[src/rtl/wb_pkg.sv]
// Shared types and widths for the writeback arbiter and its LSU result buffer.
package wb_pkg;

    localparam int REG_ADDR_W = 5;
    localparam int XLEN       = 32;

    typedef struct packed {
        logic [REG_ADDR_W-1:0] rd;
        logic [XLEN-1:0]       data;
    } wb_entry_t;

endpackage

[src/rtl/wb_fifo.sv]
// Synchronous LSU result FIFO; the head entry is visible combinationally so the
// arbiter can write it in the same cycle it decides to pop.
module wb_fifo
    import wb_pkg::*;
#(
    parameter int DEPTH = 4
) (
    input  logic      clk,
    input  logic      rst,
    input  logic      push,
    input  wb_entry_t push_entry,
    input  logic      pop,
    output wb_entry_t head,
    output logic      full,
    output logic      empty
);

    localparam int AW = $clog2(DEPTH);

    wb_entry_t      mem_q [DEPTH];
    logic [AW-1:0]  wr_ptr_q, wr_ptr_d;
    logic [AW-1:0]  rd_ptr_q, rd_ptr_d;
    logic [AW:0]    count_q, count_d;
    logic           do_push, do_pop;

    assign full    = (count_q == (AW+1)'(DEPTH));
    assign empty   = (count_q == '0);
    assign do_push = push && !full;
    assign do_pop  = pop && !empty;
    assign head    = mem_q[rd_ptr_q];

    // DEPTH is a power of two, so the pointers wrap by plain overflow.
    always_comb begin
        wr_ptr_d = wr_ptr_q;
        rd_ptr_d = rd_ptr_q;
        if (do_push) wr_ptr_d = wr_ptr_q + AW'(1);
        if (do_pop)  rd_ptr_d = rd_ptr_q + AW'(1);
        count_d = count_q + (AW+1)'(do_push) - (AW+1)'(do_pop);
    end

    always_ff @(posedge clk or posedge rst) begin
        if (rst) begin
            wr_ptr_q <= '0;
            rd_ptr_q <= '0;
            count_q  <= '0;
        end else begin
            wr_ptr_q <= wr_ptr_d;
            rd_ptr_q <= rd_ptr_d;
            count_q  <= count_d;
        end
    end

    always_ff @(posedge clk) begin
        if (do_push) mem_q[wr_ptr_q] <= push_entry;
    end

endmodule

[src/rtl/wb_arbiter.sv]
// Writeback arbiter: ALU results win the register-file port, buffered LSU results
// drain in the gaps, and a busy scoreboard stalls decode. Define WB_BYPASS_EN for bypass ports.
module wb_arbiter
    import wb_pkg::*;
#(
    parameter int FIFO_DEPTH = 4,
    parameter int STARVE_MAX = 3
) (
    input  logic                  clk,
    input  logic                  rst,
    input  logic                  issue_valid,
    input  logic [REG_ADDR_W-1:0] issue_rd,
    input  logic                  alu_valid,
    input  logic [REG_ADDR_W-1:0] alu_rd,
    input  logic [XLEN-1:0]       alu_data,
    input  logic                  lsu_valid,
    output logic                  lsu_ready,
    input  logic [REG_ADDR_W-1:0] lsu_rd,
    input  logic [XLEN-1:0]       lsu_data,
    input  logic [REG_ADDR_W-1:0] dec_rs1,
    input  logic [REG_ADDR_W-1:0] dec_rs2,
    input  logic [REG_ADDR_W-1:0] dec_rd,
    output logic                  stall,
    output logic                  alu_hold,
    output logic                  reg_write,
    output logic [REG_ADDR_W-1:0] rd_addr,
    output logic [XLEN-1:0]       write_data
`ifdef WB_BYPASS_EN
    ,
    output logic                  byp_rs1_hit,
    output logic                  byp_rs2_hit,
    output logic [XLEN-1:0]       byp_data
`endif
);

    wb_entry_t   lsu_entry, head;
    logic        full, empty, push, pop, pop_wr;
    logic [31:0] busy_q, busy_d;
    logic [3:0]  starve_q, starve_d;
    logic        alu_hold_q, alu_hold_d;
    logic        rs1_busy, rs2_busy, rd_busy;

    // LSU handshake: a result transfers on lsu_valid && lsu_ready; the producer
    // keeps lsu_valid and its payload stable until that happens.
    assign lsu_entry = '{rd: lsu_rd, data: lsu_data};
    assign lsu_ready = !full;
    assign push      = lsu_valid && !full;
    assign pop       = !alu_valid && !empty;
    assign pop_wr    = pop && (head.rd != '0);
    assign alu_hold  = alu_hold_q;

    wb_fifo #(.DEPTH(FIFO_DEPTH)) u_fifo (
        .clk        (clk),
        .rst        (rst),
        .push       (push),
        .push_entry (lsu_entry),
        .pop        (pop),
        .head       (head),
        .full       (full),
        .empty      (empty)
    );

    always_comb begin
        reg_write  = 1'b0;
        rd_addr    = '0;
        write_data = '0;
        if (alu_valid) begin
            reg_write  = (alu_rd != '0);
            rd_addr    = alu_rd;
            write_data = alu_data;
        end else if (!empty) begin
            reg_write  = (head.rd != '0);
            rd_addr    = head.rd;
            write_data = head.data;
        end
        if (rst) reg_write = 1'b0;
    end

    assign rs1_busy = (dec_rs1 != '0) && busy_q[dec_rs1];
    assign rs2_busy = (dec_rs2 != '0) && busy_q[dec_rs2];
    assign rd_busy  = (dec_rd  != '0) && busy_q[dec_rd];

`ifdef WB_BYPASS_EN
    // A source being written by this cycle's pop is forwarded instead of stalling.
    assign byp_rs1_hit = !rst && pop_wr && (head.rd == dec_rs1);
    assign byp_rs2_hit = !rst && pop_wr && (head.rd == dec_rs2);
    assign byp_data    = write_data;
    assign stall = !rst && ((rs1_busy && !byp_rs1_hit) || (rs2_busy && !byp_rs2_hit) || rd_busy);
`else
    assign stall = !rst && (rs1_busy || rs2_busy || rd_busy);
`endif

    always_comb begin
        busy_d = busy_q;
        if (pop_wr) busy_d[head.rd] = 1'b0;
        // A new issue to the same rd overrides the clear from the pop.
        if (issue_valid && (issue_rd != '0)) busy_d[issue_rd] = 1'b1;

        starve_d = starve_q;
        if (pop || empty)           starve_d = '0;
        else if (starve_q != 4'hF)  starve_d = starve_q + 4'd1;

        alu_hold_d = alu_hold_q;
        if (pop)                              alu_hold_d = 1'b0;
        else if (starve_d >= 4'(STARVE_MAX))  alu_hold_d = 1'b1;
    end

    always_ff @(posedge clk or posedge rst) begin
        if (rst) begin
            busy_q     <= '0;
            starve_q   <= '0;
            alu_hold_q <= 1'b0;
        end else begin
            busy_q     <= busy_d;
            starve_q   <= starve_d;
            alu_hold_q <= alu_hold_d;
        end
    end

endmodule

[config.mk]
export PLATFORM = ihp-sg13g2
export DESIGN_NAME = wb_arbiter
export DESIGN_NICKNAME = d
export VERILOG_FILES = /design/src/rtl/wb_pkg.sv /design/src/rtl/wb_fifo.sv /design/src/rtl/wb_arbiter.sv
export SDC_FILE = /design/constraint.sdc
export NUM_CORES = 1
export LEC_CHECK = 0
export CAP_MARGIN = 20
export CORE_MARGIN = 24
export CORE_UTILIZATION = 40
export CTS_CLUSTER_SIZE = 4
export DETAILED_ROUTE_END_ITERATION = 12
export DONT_BUFFER_PORTS = 1
export GPL_TIMING_DRIVEN = 0
export PLACE_DENSITY = 0.63
export REMOVE_ABC_BUFFERS = 1
export SLEW_MARGIN = 30
export SYNTH_ARGS = -nofsm -noshare
export SYNTH_HDL_FRONTEND = slang
export SYNTH_HIERARCHICAL = 1
export SYNTH_SLANG_ARGS = --single-unit
[constraint.sdc]
create_clock -name clk -period 4.48 [get_ports clk]
set_input_delay 0.448 -clock clk [delete_from_list [all_inputs] [get_ports clk]]
set_output_delay 0.448 -clock clk [all_outputs]
set_load 0.05 [all_outputs]
== Yosys cells after proc, flatten, opt, wreduce, memory -nomap -nowiden ==
Memories as Yosys holds them, arrays and structs flattened.
Index checks and enable logic that the tools add are counted.
Operators by class
  $add $sub $neg: 5
  order comparisons: 8
  equality and inequality tests: 2
  multiplexer cells: 25
  bitwise logic cells: 3
  reductions and logical operators: 27
Operators by type and width (number)
  two-way mux 32 bit: 4
  AND 32 bit: 1
  NOT 32 bit: 1
  OR 32 bit: 1
  < comparator 5 x 6 -> 1 bit (second input constant): 5
  nonzero test 5 bit: 6
  binary-select mux 1 bit (select 5 bit): 3
  logical AND 1 bit: 12
  two-way mux 1 bit: 12
  demux 1 bit (select 5 bit): 2
  greater-or-equal comparator 5 x 1 -> 1 bit (second input constant): 2
  two-way mux 5 bit: 2
  two-way mux 4 bit: 2
  adder 2 x 1 -> 2 bit (second input constant): 2
  adder 4 x 1 -> 4 bit (second input constant): 1
  greater-or-equal comparator 4 x 2 -> 1 bit (second input constant): 1
  zero test 1 bit: 4
  inequality test 4 bit (second input constant): 1
  adder 3 x 1 -> 3 bit: 1
  == test 3 bit (second input constant): 1
  zero test 3 bit: 1
  logical OR 1 bit: 3
  subtractor 3 x 1 -> 3 bit: 1
  nonzero test 2 bit: 1
Word-level totals
  bits in registers: 44
  RAM bits: 148
  output and inout bits: 41
  word-level logic and storage cells: 77
  memories: 1
Memory list
  u_fifo.mem_q: words 4, bits a word 37, rd ports 1, clocked after memory_dff 0, wr ports 1, RTL line wb_fifo.sv:20  | wb_entry_t mem_q [DEPTH];

== Logic depth before layout (Yosys ltp) ==
Gate-level depths: netlist (run 1).
An unclocked memory read counts as a cell.
  depth in word-level cells: 10
  depth in mapped cells: 11
  depth with buffers taken out: 8

== Modules after synthesis ==
Netlist (run 1), hierarchy kept.
By module, submodules not included
  wb_fifo: instances 1, cells an instance 411, area an instance 12653.6 µm², seq. area each 7593.3 µm²
  wb_arbiter: instances 1, cells an instance 336, area an instance 5088.0 µm², seq. area each 1763.6 µm²

== Worst setup path after synthesis (run 1) ==
OpenSTA, ideal clock, no wires.
  kind: register to output
  start point: register u_fifo.rd_ptr_q[0]
  end point: output reg_write
  arrival time: 1.600 ns
  data required time: 4.032 ns
  path slack: 2.432 ns
  stages on the path, launching flop included: 9
  path through: dfrbpq_1 -> buf_1 -> buf_4 -> buf_4 -> mux4_1 -> nor2_1 -> nand2b_1 -> o21ai_1 -> a221oi_1
RTL lines
  from (decl): RTL line wb_fifo.sv:22  | logic [AW-1:0] rd_ptr_q, rd_ptr_d;
  from (signal assigned): RTL line wb_fifo.sv:48  | rd_ptr_q <= rd_ptr_d;
  to (decl): RTL line wb_arbiter.sv:25  | output logic reg_write,

==> reports/results.txt, run 1 <==
Proportion of synthesized chip area in sequential cells -> 52.74%
TritonCTS sink count -> 191
Leading post-synthesis cells by cell area -> sg13g2_dfrbpq_1, sg13g2_mux2_1, sg13g2_mux4_1, sg13g2_o21ai_1, sg13g2_buf_8
Initial antenna violation count -> 0
Synth top cells by count -> sg13g2_dfrbpq_1, sg13g2_mux2_1, sg13g2_o21ai_1
Tap cell instance count -> 0
Number of iterations in the first detailed-routing pass -> 4
Total length of routed Metal3 wires -> 15950 um
Remaining antenna violation count after routing -> 0
Type of the worst setup path -> reg -> out
Maximum clock path buffer count -> 3
Endpoint of the worst register-to-register path -> busy_q[12]
Cell-by-cell trace of the critical path -> buf_1, buf_1, buf_1, mux4_1, nor2_1, nand2b_1, o21ai_1, a221oi_1
Syn Inst Count -> 747
Clock tree root driver cell -> sg13g2_buf_8
Buf+Inv Stages, Crit Path -> 3
Peak ir drop on the vdd network -> 0.002757 V
Number of remaining DRC errors -> 0
Slowest library cell on the worst path -> sg13g2_a221oi_1
CTS Hold Bufs -> 0
Number of antenna repair diodes -> 0
Delay of the slowest cell on the worst path -> 0.64 ns
Most used cell, CP -> sg13g2_buf_1
Launch point of the worst hold path -> lsu_data[13]
Leakage dissipation -> 1617 nW
Syn. warnings -> 4
Vias per inst -> 6.496
Max-slew headroom -> 70.73%
Setup Buffers After CTS -> 0
Transition time at the pin with the least slew margin -> 0.7339 ns
Layout cell share with drive strength beyond 1 -> 6.099%
Number of nets in the final layout -> 1051
Instance count after placement with tap cells included -> 901
Setup repair after global routing missed its margin -> false
Routed wirelength normalized by instance count -> 36.66 um
Initial cell density of the core -> 40.59%
Overall die width -> 258.6 um
Max Clock Skew -> 0.01420 ns
Share of the cycle needed by the critical path after routing -> 73.67%
Aggregate global routing overflow -> 0
Dpl hpwl -> 26550 um
End point of the most critical hold path -> u_fifo/mem_q[1][13]
Pwr Density -> 382.4 nW/um2
Post-synth top area share -> 52.74%
Vias after detailed routing -> 6178
Kind of path behind the tightest hold check -> in -> reg
Top-level port count -> 140
Clock latency on the worst-skew pair -> 0.38 ns
Nature of the critical path startpoint -> register
#FFs+latches synth -> 191
Data arrival, critical path -> 2.85 ns
Area growth from synthesis to layout -> 12.42%
Min Clock Period, post-route -> 3.300 ns
Run status -> finished, violations left
Top delay family on crit path -> buffers and inverters
Worst Hold Depth -> 1
Final Max Slew Viols -> 0
Required time of the critical path -> 4.03 ns
Mapped Area -> 17740 um2
Number of global-route vias before repair -> 6618
CP max FO -> 8
Violation count after the first detailed-routing iteration -> 397
Clock transition at the registers of the reported paths -> 0.03 ns
Top FF cell, synth -> sg13g2_dfrbpq_1
Pin count of the biggest net entering global routing -> 41
Num rows -> 55
Final setup vio count -> 0
Setup slack of the most critical reg-to-reg path -> 2.15 ns
TritonCTS Buffers -> 49
Final Hold Fails -> 0
CTS tree -> built
Placeable core area -> 43710 um2
Post-synth top area cell -> sg13g2_dfrbpq_1
Detailed-routing wirelength on Metal2 -> 18360 um
Highest attainable clock frequency -> 303.0 MHz
Violations in the final reports -> fanout limit
Number of cells upsized or downsized after cts -> 0
Combined global-route utilization of all metal layers -> 6.918%
Input/output buffers -> 0
Chip Height -> 258.6 um
R2R Path Start -> u_fifo/rd_ptr_q[0]
Most common cell in the netlist -> sg13g2_dfrbpq_1
Synthesized area per cell -> 23.75 um2
Setup_tns -> 0 ns
Routability cong. -> 0.5403
Maximum level of the CTS H-tree -> 5
R2R depth -> 9
Endpoint kind of the worst setup timing path -> primary output
Yosys cell types -> 36
# Max-Cap Violations -> 0
Final wirelength -> 34870 um
Total die area -> 66880 um2
Wire length of the first global-routing pass -> 51010 um
Non-filler instance count after layout -> 951
Routed length on Metal4 -> 555 um
Max-fanout violation count -> 1
==> sequential cells by signal (all words and copies together), names as in the netlist <==
signal           count
alu_hold             1
u_fifo/wr_ptr_q      2
u_fifo/mem_q       148
starve_q             4
busy_q              31
u_fifo/count_q       3
u_fifo/rd_ptr_q      2
==> how the worst max path moves through the flow <==
stage,from,end,slack [ns],depth (start not counted)
finish,u_fifo/rd_ptr_q[0],reg_write,1.18,8
global route,u_fifo/rd_ptr_q[0],reg_write,1.04,8
CTS,u_fifo/rd_ptr_q[0],reg_write,1.16,8
detailed placement,u_fifo/rd_ptr_q[0],reg_write,1.58,8
global placement,u_fifo/rd_ptr_q[0],reg_write,0.73,4
floorplan,u_fifo/rd_ptr_q[0],reg_write,1.54,4
==> layout make-up <==
type,count,area (um2)
fill,2458,23760
clock inverter,1,5.443
timing repair buffer,57,413.7
sequential,191,9357
inverter,50,277.6
multi-input combinational,455,7316
tie,148,1074
clock buffer,49,1504
==> logic make-up after synthesis <==
logic type / count (synthesis) / synth area share (%)
muxes: 213 / 27.99
DFF: 191 / 52.74
and+or+nand+nor: 120 / 6.361
AOI/OAI and AO/OA: 118 / 6.547
buffers and inverters: 100 / 5.993
xor gates and xnor gates: 4 / 0.3273
other: 1 / 0.04091
==> routing by layer <==
metal / part of all wire [%] / global-route usage (%)
Metal5: 0 / 0
Metal4: 1.6 / 0.1309
Metal3: 46 / 11.47
Metal2: 53 / 16.60
==> power by group <==
part	internal, mW	switching (mW)	total [mW]
Sequential	3.47	0.345	3.81
Clock	1.06	0.520	1.58
Combinational	1.14	1.10	2.23
==> cells in the final DEF (no fill, tap or decap), types with 18 or more instances in the layout <==
| cell type | synthesis | routed |
|---|---|---|
| sg13g2_tiehi | 1 | 148 |
| sg13g2_nand3_1 | 18 | 18 |
| sg13g2_a22oi_1 | 37 | 37 |
| sg13g2_buf_8 | 21 | 33 |
| sg13g2_mux2_1 | 156 | 156 |
| sg13g2_dfrbpq_1 | 191 | 191 |
| sg13g2_mux4_1 | 55 | 55 |
| sg13g2_buf_1 | 17 | 57 |
| sg13g2_inv_1 | 49 | 50 |
| sg13g2_o21ai_1 | 68 | 68 |
==> per-stage QoR <==
stage / setup slack [ns] / area (um2) / hold slack, ns / power, mW / util, %
6_report: 1.180 / 19950 / 0.1926 / 7.629 / 45.64
2_1_floorplan: 1.539 / 18020 / 0.2798 / 5.604 / -
5_1_grt: 1.038 / 19950 / 0.1231 / 7.979 / 45.64
4_1_cts: 1.162 / 19950 / 0.1511 / 7.676 / 45.64
3_3_place_gp: 0.7316 / 18020 / 0.2937 / 6.188 / 41.24
3_5_place_dp: 1.577 / 18440 / 0.3010 / 6.080 / 42.18
==> worst reg2reg max path, stage by stage, from the launching register on <==
cell and delay (ns):
sg13g2_dfrbpq_1 0.18, sg13g2_buf_1 0.21, sg13g2_buf_1 0.25, sg13g2_buf_1 0.39, sg13g2_mux4_1 0.41, sg13g2_nor2_1 0.10, sg13g2_nand2b_1 0.13, sg13g2_nand3_1 0.30
sg13g2_o21ai_1 0.17, sg13g2_o21ai_1 0.07
No activity file was read; power rests on OpenSTA's default activity.
==> run 2: changes to the inputs <==
Settings changed: PLACE_DENSITY 0.63 to 0.65.
Clock period 4.48 ns to 2.8 ns, I/O delays scaled along.
==> run 2 against run 1 <==
  * The flow still finishes with violations (fanout limit)
  * Power rose by 61%
  * Flip-flop and latch count did not move
  * Largest power group unchanged
  * Global-route usage rose by 0.075 points
  * Non-clock buffer count rose by 26
  * Clock skew fell by 0.0025 ns
  * Utilization rose by 1.1 points
==> reports/results.txt, run 2 (synthesis results as in run 1) <==
R2R depth -> 11 (was 9)
Buf+Inv Stages, Crit Path -> 2 (was 3)
Worst Hold Depth -> 1 (unchanged)
CP max FO -> 8 (unchanged)
Final Hold Fails -> 0 (unchanged)
Overall die width -> 258.6 um (unchanged)
Number of antenna repair diodes -> 0 (unchanged)
Total die area -> 66880 um2 (unchanged)
TritonCTS Buffers -> 49 (unchanged)
Leakage dissipation -> 1594 nW (was 1617 nW)
Placed standard-cell area -> 18420 um2 (was 18440 um2)
Pin count of the biggest net entering global routing -> 41 (unchanged)
Routability cong. -> 0.5397 (was 0.5403)
Share of the cycle needed by the critical path after routing -> 93.02%
Aggregate global routing overflow -> 0 (unchanged)
Initial antenna violation count -> 0 (unchanged)
Dpl hpwl -> 26470 um (was 26550 um)
Most common cell after layout, fill and taps aside -> sg13g2_dfrbpq_1 (unchanged)
Wire length of the first global-routing pass -> 51900 um (was 51010 um)
Max Clock Skew -> 0.01170 ns (was 0.01420 ns)
Nature of the critical path startpoint -> register (unchanged)
Transition time at the pin with the least slew margin -> 0.7436 ns (was 0.7339 ns)
Layout Cell Area excl Fill -> 20430 um2 (was 19950 um2)
Initial cell density of the core -> 40.59% (unchanged)
R2R Path Start -> u_fifo/count_q[1] (was u_fifo/rd_ptr_q[0])
Data arrival, critical path -> 2.32 ns (was 2.85 ns)
Number of iterations in the first detailed-routing pass -> 4 (unchanged)
Top-level port count -> 140 (unchanged)
Peak ir drop on the vdd network -> 0.004908 V (was 0.002757 V)
Highest attainable clock frequency -> 384.0 MHz
Number of global-route vias before repair -> 6768 (was 6618)
Fill count -> 2445 (was 2458)
Final Max Slew Viols -> 0 (unchanged)
Final setup vio count -> 0 (unchanged)
Number of remaining DRC errors -> 0 (unchanged)
Slowest library cell on the worst path -> sg13g2_a221oi_1 (unchanged)
Delay of the slowest cell on the worst path -> 0.64 ns (about the same)
Chip Height -> 258.6 um (unchanged)
Remaining antenna violation count after routing -> 0 (unchanged)
# Max-Cap Violations -> 0 (unchanged)
Violation count after the first detailed-routing iteration -> 239 (was 397)
Placeable core area -> 43710 um2 (unchanged)
Pwr Density -> 599.8 nW/um2 (was 382.4 nW/um2)
Input/output buffers -> 0 (unchanged)
Maximum level of the CTS H-tree -> 5 (unchanged)
Vias per inst -> 6.527 (was 6.496)
Clock tree root driver cell -> sg13g2_buf_8 (unchanged)
Vias after detailed routing -> 6377 (was 6178)
CTS tree -> built (unchanged)
Run status -> finished, violations left (unchanged)
Maximum clock path buffer count -> 3 (unchanged)
Violations in the final reports -> fanout limit (unchanged)
Final wirelength -> 35670 um (was 34870 um)
Worst hold margin -> 0.03537 ns (was 0.1926 ns)
Setup slack of the most critical reg-to-reg path -> 0.60 ns (was 2.15 ns)
Setup repair after global routing missed its margin -> false (unchanged)
Post-layout worst setup margin -> 0.1955 ns (was 1.180 ns)
Clock transition at the registers of the reported paths -> 0.03 ns (about the same)
Type of the worst setup path -> reg -> out (unchanged)
Cell-by-cell trace of the critical path -> buf_2, mux4_1, buf_1, nand2b_1, o21ai_1, a221oi_1 (was buf_1, buf_1, buf_1, mux4_1, nor2_1, nand2b_1, o21ai_1, a221oi_1)
Min Clock Period, post-route -> 2.604 ns
End point of the most critical hold path -> u_fifo/mem_q[2][18] (was u_fifo/mem_q[1][13])
Area growth from synthesis to layout -> 15.13% (was 12.42%)
Tap cell instance count -> 0 (unchanged)
Num rows -> 55 (unchanged)
Instance count after placement with tap cells included -> 899 (was 901)
Kind of path behind the tightest hold check -> in -> reg (unchanged)
Clock latency on the worst-skew pair -> 0.38 ns (about the same)
Non-filler instance count after layout -> 977 (was 951)
Post-placement worst setup slack -> 0.07221 ns (was 1.577 ns)
Leading registers by flop count -> u_fifo/mem_q x148, busy_q x31, starve_q x4 (unchanged)
Top delay family on crit path -> compound AO/OA/AOI/OAI gates (was buffers and inverters)
Endpoint kind of the worst setup timing path -> primary output (unchanged)
Number of nets in the final layout -> 1077 (was 1051)
Endpoint of the worst register-to-register path -> u_fifo/mem_q[3][31] (was busy_q[12])
Max-fanout violation count -> 1 (unchanged)
Required time of the critical path -> 2.52 ns (was 4.03 ns)
Launch point of the worst hold path -> lsu_data[18] (was lsu_data[13])
Combined global-route utilization of all metal layers -> 6.993% (was 6.918%)
Highest-count cells in the layout ignoring fill and taps -> sg13g2_dfrbpq_1, sg13g2_mux2_1, sg13g2_tiehi, sg13g2_o21ai_1, sg13g2_mux4_1 (was sg13g2_dfrbpq_1, sg13g2_mux2_1, sg13g2_tiehi, sg13g2_o21ai_1, sg13g2_buf_1)
TritonCTS sink count -> 191 (unchanged)
Routed wirelength normalized by instance count -> 36.51 um (was 36.66 um)
Number of flip-flops in the largest register -> 148 (unchanged)
Register with the most flip-flops -> u_fifo/mem_q (unchanged)
Max-slew headroom -> 70.34% (was 70.73%)
Layout cell share with drive strength beyond 1 -> 6.448% (was 6.099%)
run 2: stage by stage:
step                total power, mW  TNS [ns]  util [%]
CTS                           12.29         0     46.08
global route                  12.80         0     46.74
global placement              9.880    -66.75     41.24
detailed placement            9.715         0     42.15
floorplan                     8.966         0         -
finish                        12.25         0     46.74
run 2: what timing repair did:
item / in CTS / in global routing
cloned: 0 / 0
endpoints found under the setup margin: 1 / 1
setup buffers: 0 / 1
hold buffers: 12 / 17
gates resized for setup: 5 / 3
pin swaps: 1 / 1
hold endpoints to repair: 25 / 32
run 2: layout make-up:
class                   count  area, um2  area share (%)
flip-flops and latches    191       9357           45.80
multi-input cells         455       7316           35.81
clock buffers              49       1504           7.363
tie cells                 148       1074           5.258
repair buffers             83      894.5           4.379
inverters                  50      277.6           1.359
clock inverters             1      5.443         0.02665
run 2: worst reg2reg max path, stage by stage (launching register included):
cell and delay, ns:
sg13g2_dfrbpq_1 0.27, sg13g2_nor2_2 0.08, sg13g2_nand2_2 0.07, sg13g2_inv_4 0.05
sg13g2_nor2b_1 0.09, sg13g2_buf_1 0.18, sg13g2_nand2_1 0.15, sg13g2_nor3_2 0.08
sg13g2_buf_1 0.21, sg13g2_buf_1 0.35, sg13g2_buf_1 0.34, sg13g2_mux2_1 0.23
run 2: how the worst max path moves through the flow:
stage                            start                  end  slack [ns]  cells past startpoint
finish              u_fifo/rd_ptr_q[1]            reg_write        0.20                      6
CTS                 u_fifo/rd_ptr_q[0]            reg_write       0.009                      8
global placement     u_fifo/count_q[1]  u_fifo/mem_q[0][30]       -0.74                      7
global route        u_fifo/rd_ptr_q[1]            reg_write       0.001                      6
floorplan           u_fifo/rd_ptr_q[0]            reg_write        0.03                      4
detailed placement  u_fifo/rd_ptr_q[0]            reg_write        0.07                      8
run 2: report_power, final:
group / internal (mW) / total [mW] / switching, mW
clock network: 1.70 / 2.53 / 0.836
logic: 1.85 / 3.58 / 1.73
registers: 5.55 / 6.14 / 0.589
run 2: per-layer routing:
metal / track usage, % / routed length [um] / up-vias
Metal1: - / - / 3294
Metal2: 16.84 / 19110 / 2998
Metal3: 11.59 / 16110 / 85
Metal4: 0.07201 / 444 / 0
Metal5: 0 / 0 / -
==> run 3: changes to the inputs <==
Settings changed: PLACE_DENSITY 0.65 to 0.63.
Clock period 2.8 ns to 3.3 ns, I/O delays scaled along.
==> run 3 against run 2 <==
  * The flow still finishes with violations (fanout limit)
  * Die area is the same
  * Worst setup slack improved by 0.11 ns
  * Sequential power shrank 16%
  * Global-route usage down 0.075 points
  * Sequential share of layout area up 1.1 points
  * Final area decreased by 2.3%
  * Highest routed layer unchanged
==> reports/results.txt, run 3 (synthesis results as in run 1) <==
Placeable core area -> 43710 um2 (unchanged)
Top-level port count -> 140 (unchanged)
Setup slack of the most critical reg-to-reg path -> 1.06 ns (was 0.60 ns)
Initial cell density of the core -> 40.59% (unchanged)
Max Clock Skew -> 0.01420 ns (was 0.01170 ns)
Number of remaining DRC errors -> 0 (unchanged)
PnR Total Power -> 10.36 mW (was 12.25 mW)
Transition time at the pin with the least slew margin -> 0.7332 ns (was 0.7436 ns)
Post-layout worst setup margin -> 0.3028 ns (was 0.1955 ns)
TritonCTS sink count -> 191 (unchanged)
Max-slew headroom -> 70.76% (was 70.34%)
Cell-by-cell trace of the critical path -> buf_1, buf_1, buf_2, mux4_1, nor2_1, nand2b_1, o21ai_1, a221oi_1 (was buf_2, mux4_1, buf_1, nand2b_1, o21ai_1, a221oi_1)
Initial antenna violation count -> 0 (unchanged)
Endpoint kind of the worst setup timing path -> primary output (unchanged)
Leakage dissipation -> 1618 nW (was 1594 nW)
Run status -> finished, violations left (unchanged)
Setup repair after global routing missed its margin -> false (unchanged)
Combined global-route utilization of all metal layers -> 6.918% (was 6.993%)
Leading registers by flop count -> u_fifo/mem_q x148, busy_q x31, starve_q x4 (unchanged)
Final Max Slew Viols -> 0 (unchanged)
Post-placement worst setup slack -> 0.5147 ns (was 0.07221 ns)
Slowest library cell on the worst path -> sg13g2_a221oi_1 (unchanged)
Routed wirelength normalized by instance count -> 36.66 um (was 36.51 um)
Remaining antenna violation count after routing -> 0 (unchanged)
Area growth from synthesis to layout -> 12.43% (was 15.13%)
Num rows -> 55 (unchanged)
Peak ir drop on the vdd network -> 0.003742 V (was 0.004908 V)
Number of antenna repair diodes -> 0 (unchanged)
Crit path to -> reg_write (unchanged)
Number of flip-flops in the largest register -> 148 (unchanged)
Clock latency on the worst-skew pair -> 0.38 ns (about the same)
Violation count after the first detailed-routing iteration -> 397 (was 239)
Required time of the critical path -> 2.97 ns (was 2.52 ns)
Number of nets in the final layout -> 1051 (was 1077)
Type of the worst setup path -> reg -> out (unchanged)
Setup Buffers After CTS -> 0 (unchanged)
Register with the most flip-flops -> u_fifo/mem_q (unchanged)
Tap cell instance count -> 0 (unchanged)
Min Clock Period, post-route -> 2.997 ns
Clock tree root driver cell -> sg13g2_buf_8 (unchanged)
Layout cell share with drive strength beyond 1 -> 6.204% (was 6.448%)
Final setup vio count -> 0 (unchanged)
Most used cell, CP -> sg13g2_buf_1
Endpoint of the worst register-to-register path -> u_fifo/mem_q[3][18] (was u_fifo/mem_q[3][31])
Overall die width -> 258.6 um (unchanged)
Nature of the critical path startpoint -> register (unchanged)
Final core occ -> 45.64% (was 46.74%)
R2R Path Start -> u_fifo/count_q[1] (unchanged)
Fill count -> 2457 (was 2445)
Maximum clock path buffer count -> 3 (unchanged)
Max-fanout violation count -> 1 (unchanged)
Final Hold Fails -> 0 (unchanged)
Number of iterations in the first detailed-routing pass -> 4 (unchanged)
Detailed-routing wirelength on Metal2 -> 18380 um (was 19110 um)
CTS tree -> built (unchanged)
Dpl hpwl -> 26550 um (was 26470 um)
Layout Cell Area excl Fill -> 19950 um2 (was 20430 um2)
Chip Height -> 258.6 um (unchanged)
Number of global-route vias before repair -> 6618 (was 6768)
Share of the cycle needed by the critical path after routing -> 90.82%
Launching instance or port of the critical path -> u_fifo/rd_ptr_q[0] (was u_fifo/rd_ptr_q[1])
Highest-count cells in the layout ignoring fill and taps -> sg13g2_dfrbpq_1, sg13g2_mux2_1, sg13g2_tiehi, sg13g2_o21ai_1, sg13g2_buf_1 (was sg13g2_dfrbpq_1, sg13g2_mux2_1, sg13g2_tiehi, sg13g2_o21ai_1, sg13g2_mux4_1)
Highest attainable clock frequency -> 333.6 MHz
Violations in the final reports -> fanout limit (unchanged)
Total die area -> 66880 um2 (unchanged)
Final wirelength -> 34860 um (was 35670 um)
Total length of routed Metal3 wires -> 15950 um (was 16110 um)
TritonCTS Buffers -> 49 (unchanged)
Data arrival, critical path -> 2.67 ns (was 2.32 ns)
Most common cell after layout, fill and taps aside -> sg13g2_dfrbpq_1 (unchanged)
Aggregate global routing overflow -> 0 (unchanged)
Worst hold margin -> 0.07462 ns (was 0.03537 ns)
Wire length of the first global-routing pass -> 51010 um (was 51900 um)
R2R depth -> 11 (unchanged)
Vias after detailed routing -> 6174 (was 6377)
Pin count of the biggest net entering global routing -> 41 (unchanged)
Routed length on Metal4 -> 535 um (was 444 um)
Input/output buffers -> 0 (unchanged)
Maximum level of the CTS H-tree -> 5 (unchanged)
Routability cong. -> 0.5403 (was 0.5397)
Kind of path behind the tightest hold check -> in -> reg (unchanged)
# Max-Cap Violations -> 0 (unchanged)
Placed standard-cell area -> 18440 um2 (was 18420 um2)
Delay of the slowest cell on the worst path -> 0.63 ns (was 0.64 ns)
Pwr Density -> 519.1 nW/um2 (was 599.8 nW/um2)
Clock transition at the registers of the reported paths -> 0.03 ns (about the same)
CP max FO -> 8 (unchanged)
Vias per inst -> 6.492 (was 6.527)
run 3: critical path, delay by kind of cell, from the launching register on:
family                 cells  cell delay, ns
AO/OA/AOI/OAI              2            0.80
buffers and inverters      3            0.73
multiplexers               1            0.36
AND/OR/NAND/NOR            2            0.22
flip-flops                 1            0.18
run 3: area by class of cell:
type | count | area (um2) | area share [%]
Tie cell | 148 | 1074 | 5.384
Multi-Input combinational cell | 455 | 7316 | 36.67
Inverter | 50 | 277.6 | 1.392
Timing Repair Buffer | 57 | 415.5 | 2.083
Clock buffer | 49 | 1504 | 7.540
Sequential cell | 191 | 9357 | 46.90
Clock inverter | 1 | 5.443 | 0.02729
run 3: worst min path at each step:
stage,from,slack [ns],depth (start not counted),to
finish,lsu_data[13],0.07,1,u_fifo/mem_q[1][13]
floorplan,u_fifo/wr_ptr_q[0],0.28,1,u_fifo/wr_ptr_q[0]
global placement,u_fifo/wr_ptr_q[0],0.29,1,u_fifo/wr_ptr_q[0]
global route,lsu_data[27],0.005,1,u_fifo/mem_q[3][27]
detailed placement,u_fifo/wr_ptr_q[0],0.30,1,u_fifo/wr_ptr_q[0]
CTS,lsu_data[11],0.03,1,u_fifo/mem_q[3][11]
run 3: through the flow:
step                setup TNS (ns)  cells
finish                           0    951
floorplan                        0    844
CTS                              0    951
detailed placement               0    901
global route                     0    951
global placement            -11.50    844
run 3: report_power, final:
part,internal [mW],switching [mW],total (mW)
clock network,1.44,0.706,2.15
registers,4.71,0.468,5.18
logic,1.54,1.49,3.03
run 3: repair_timing:
action / in CTS / in global routing
hold buffers: 0 / 0
setup endpoints to repair: 0 / 1
hold endpoints to repair: 0 / 0
gates resized for setup: 0 / 1
run 3: routing by layer:
metal	share of wire (%)	vias to the layer above	track usage (%)
Metal5	0	-	0
Metal4	1.5	0	0.1309
Metal3	46	92	11.47
Metal2	53	2847	16.60
Metal1	-	3235	-
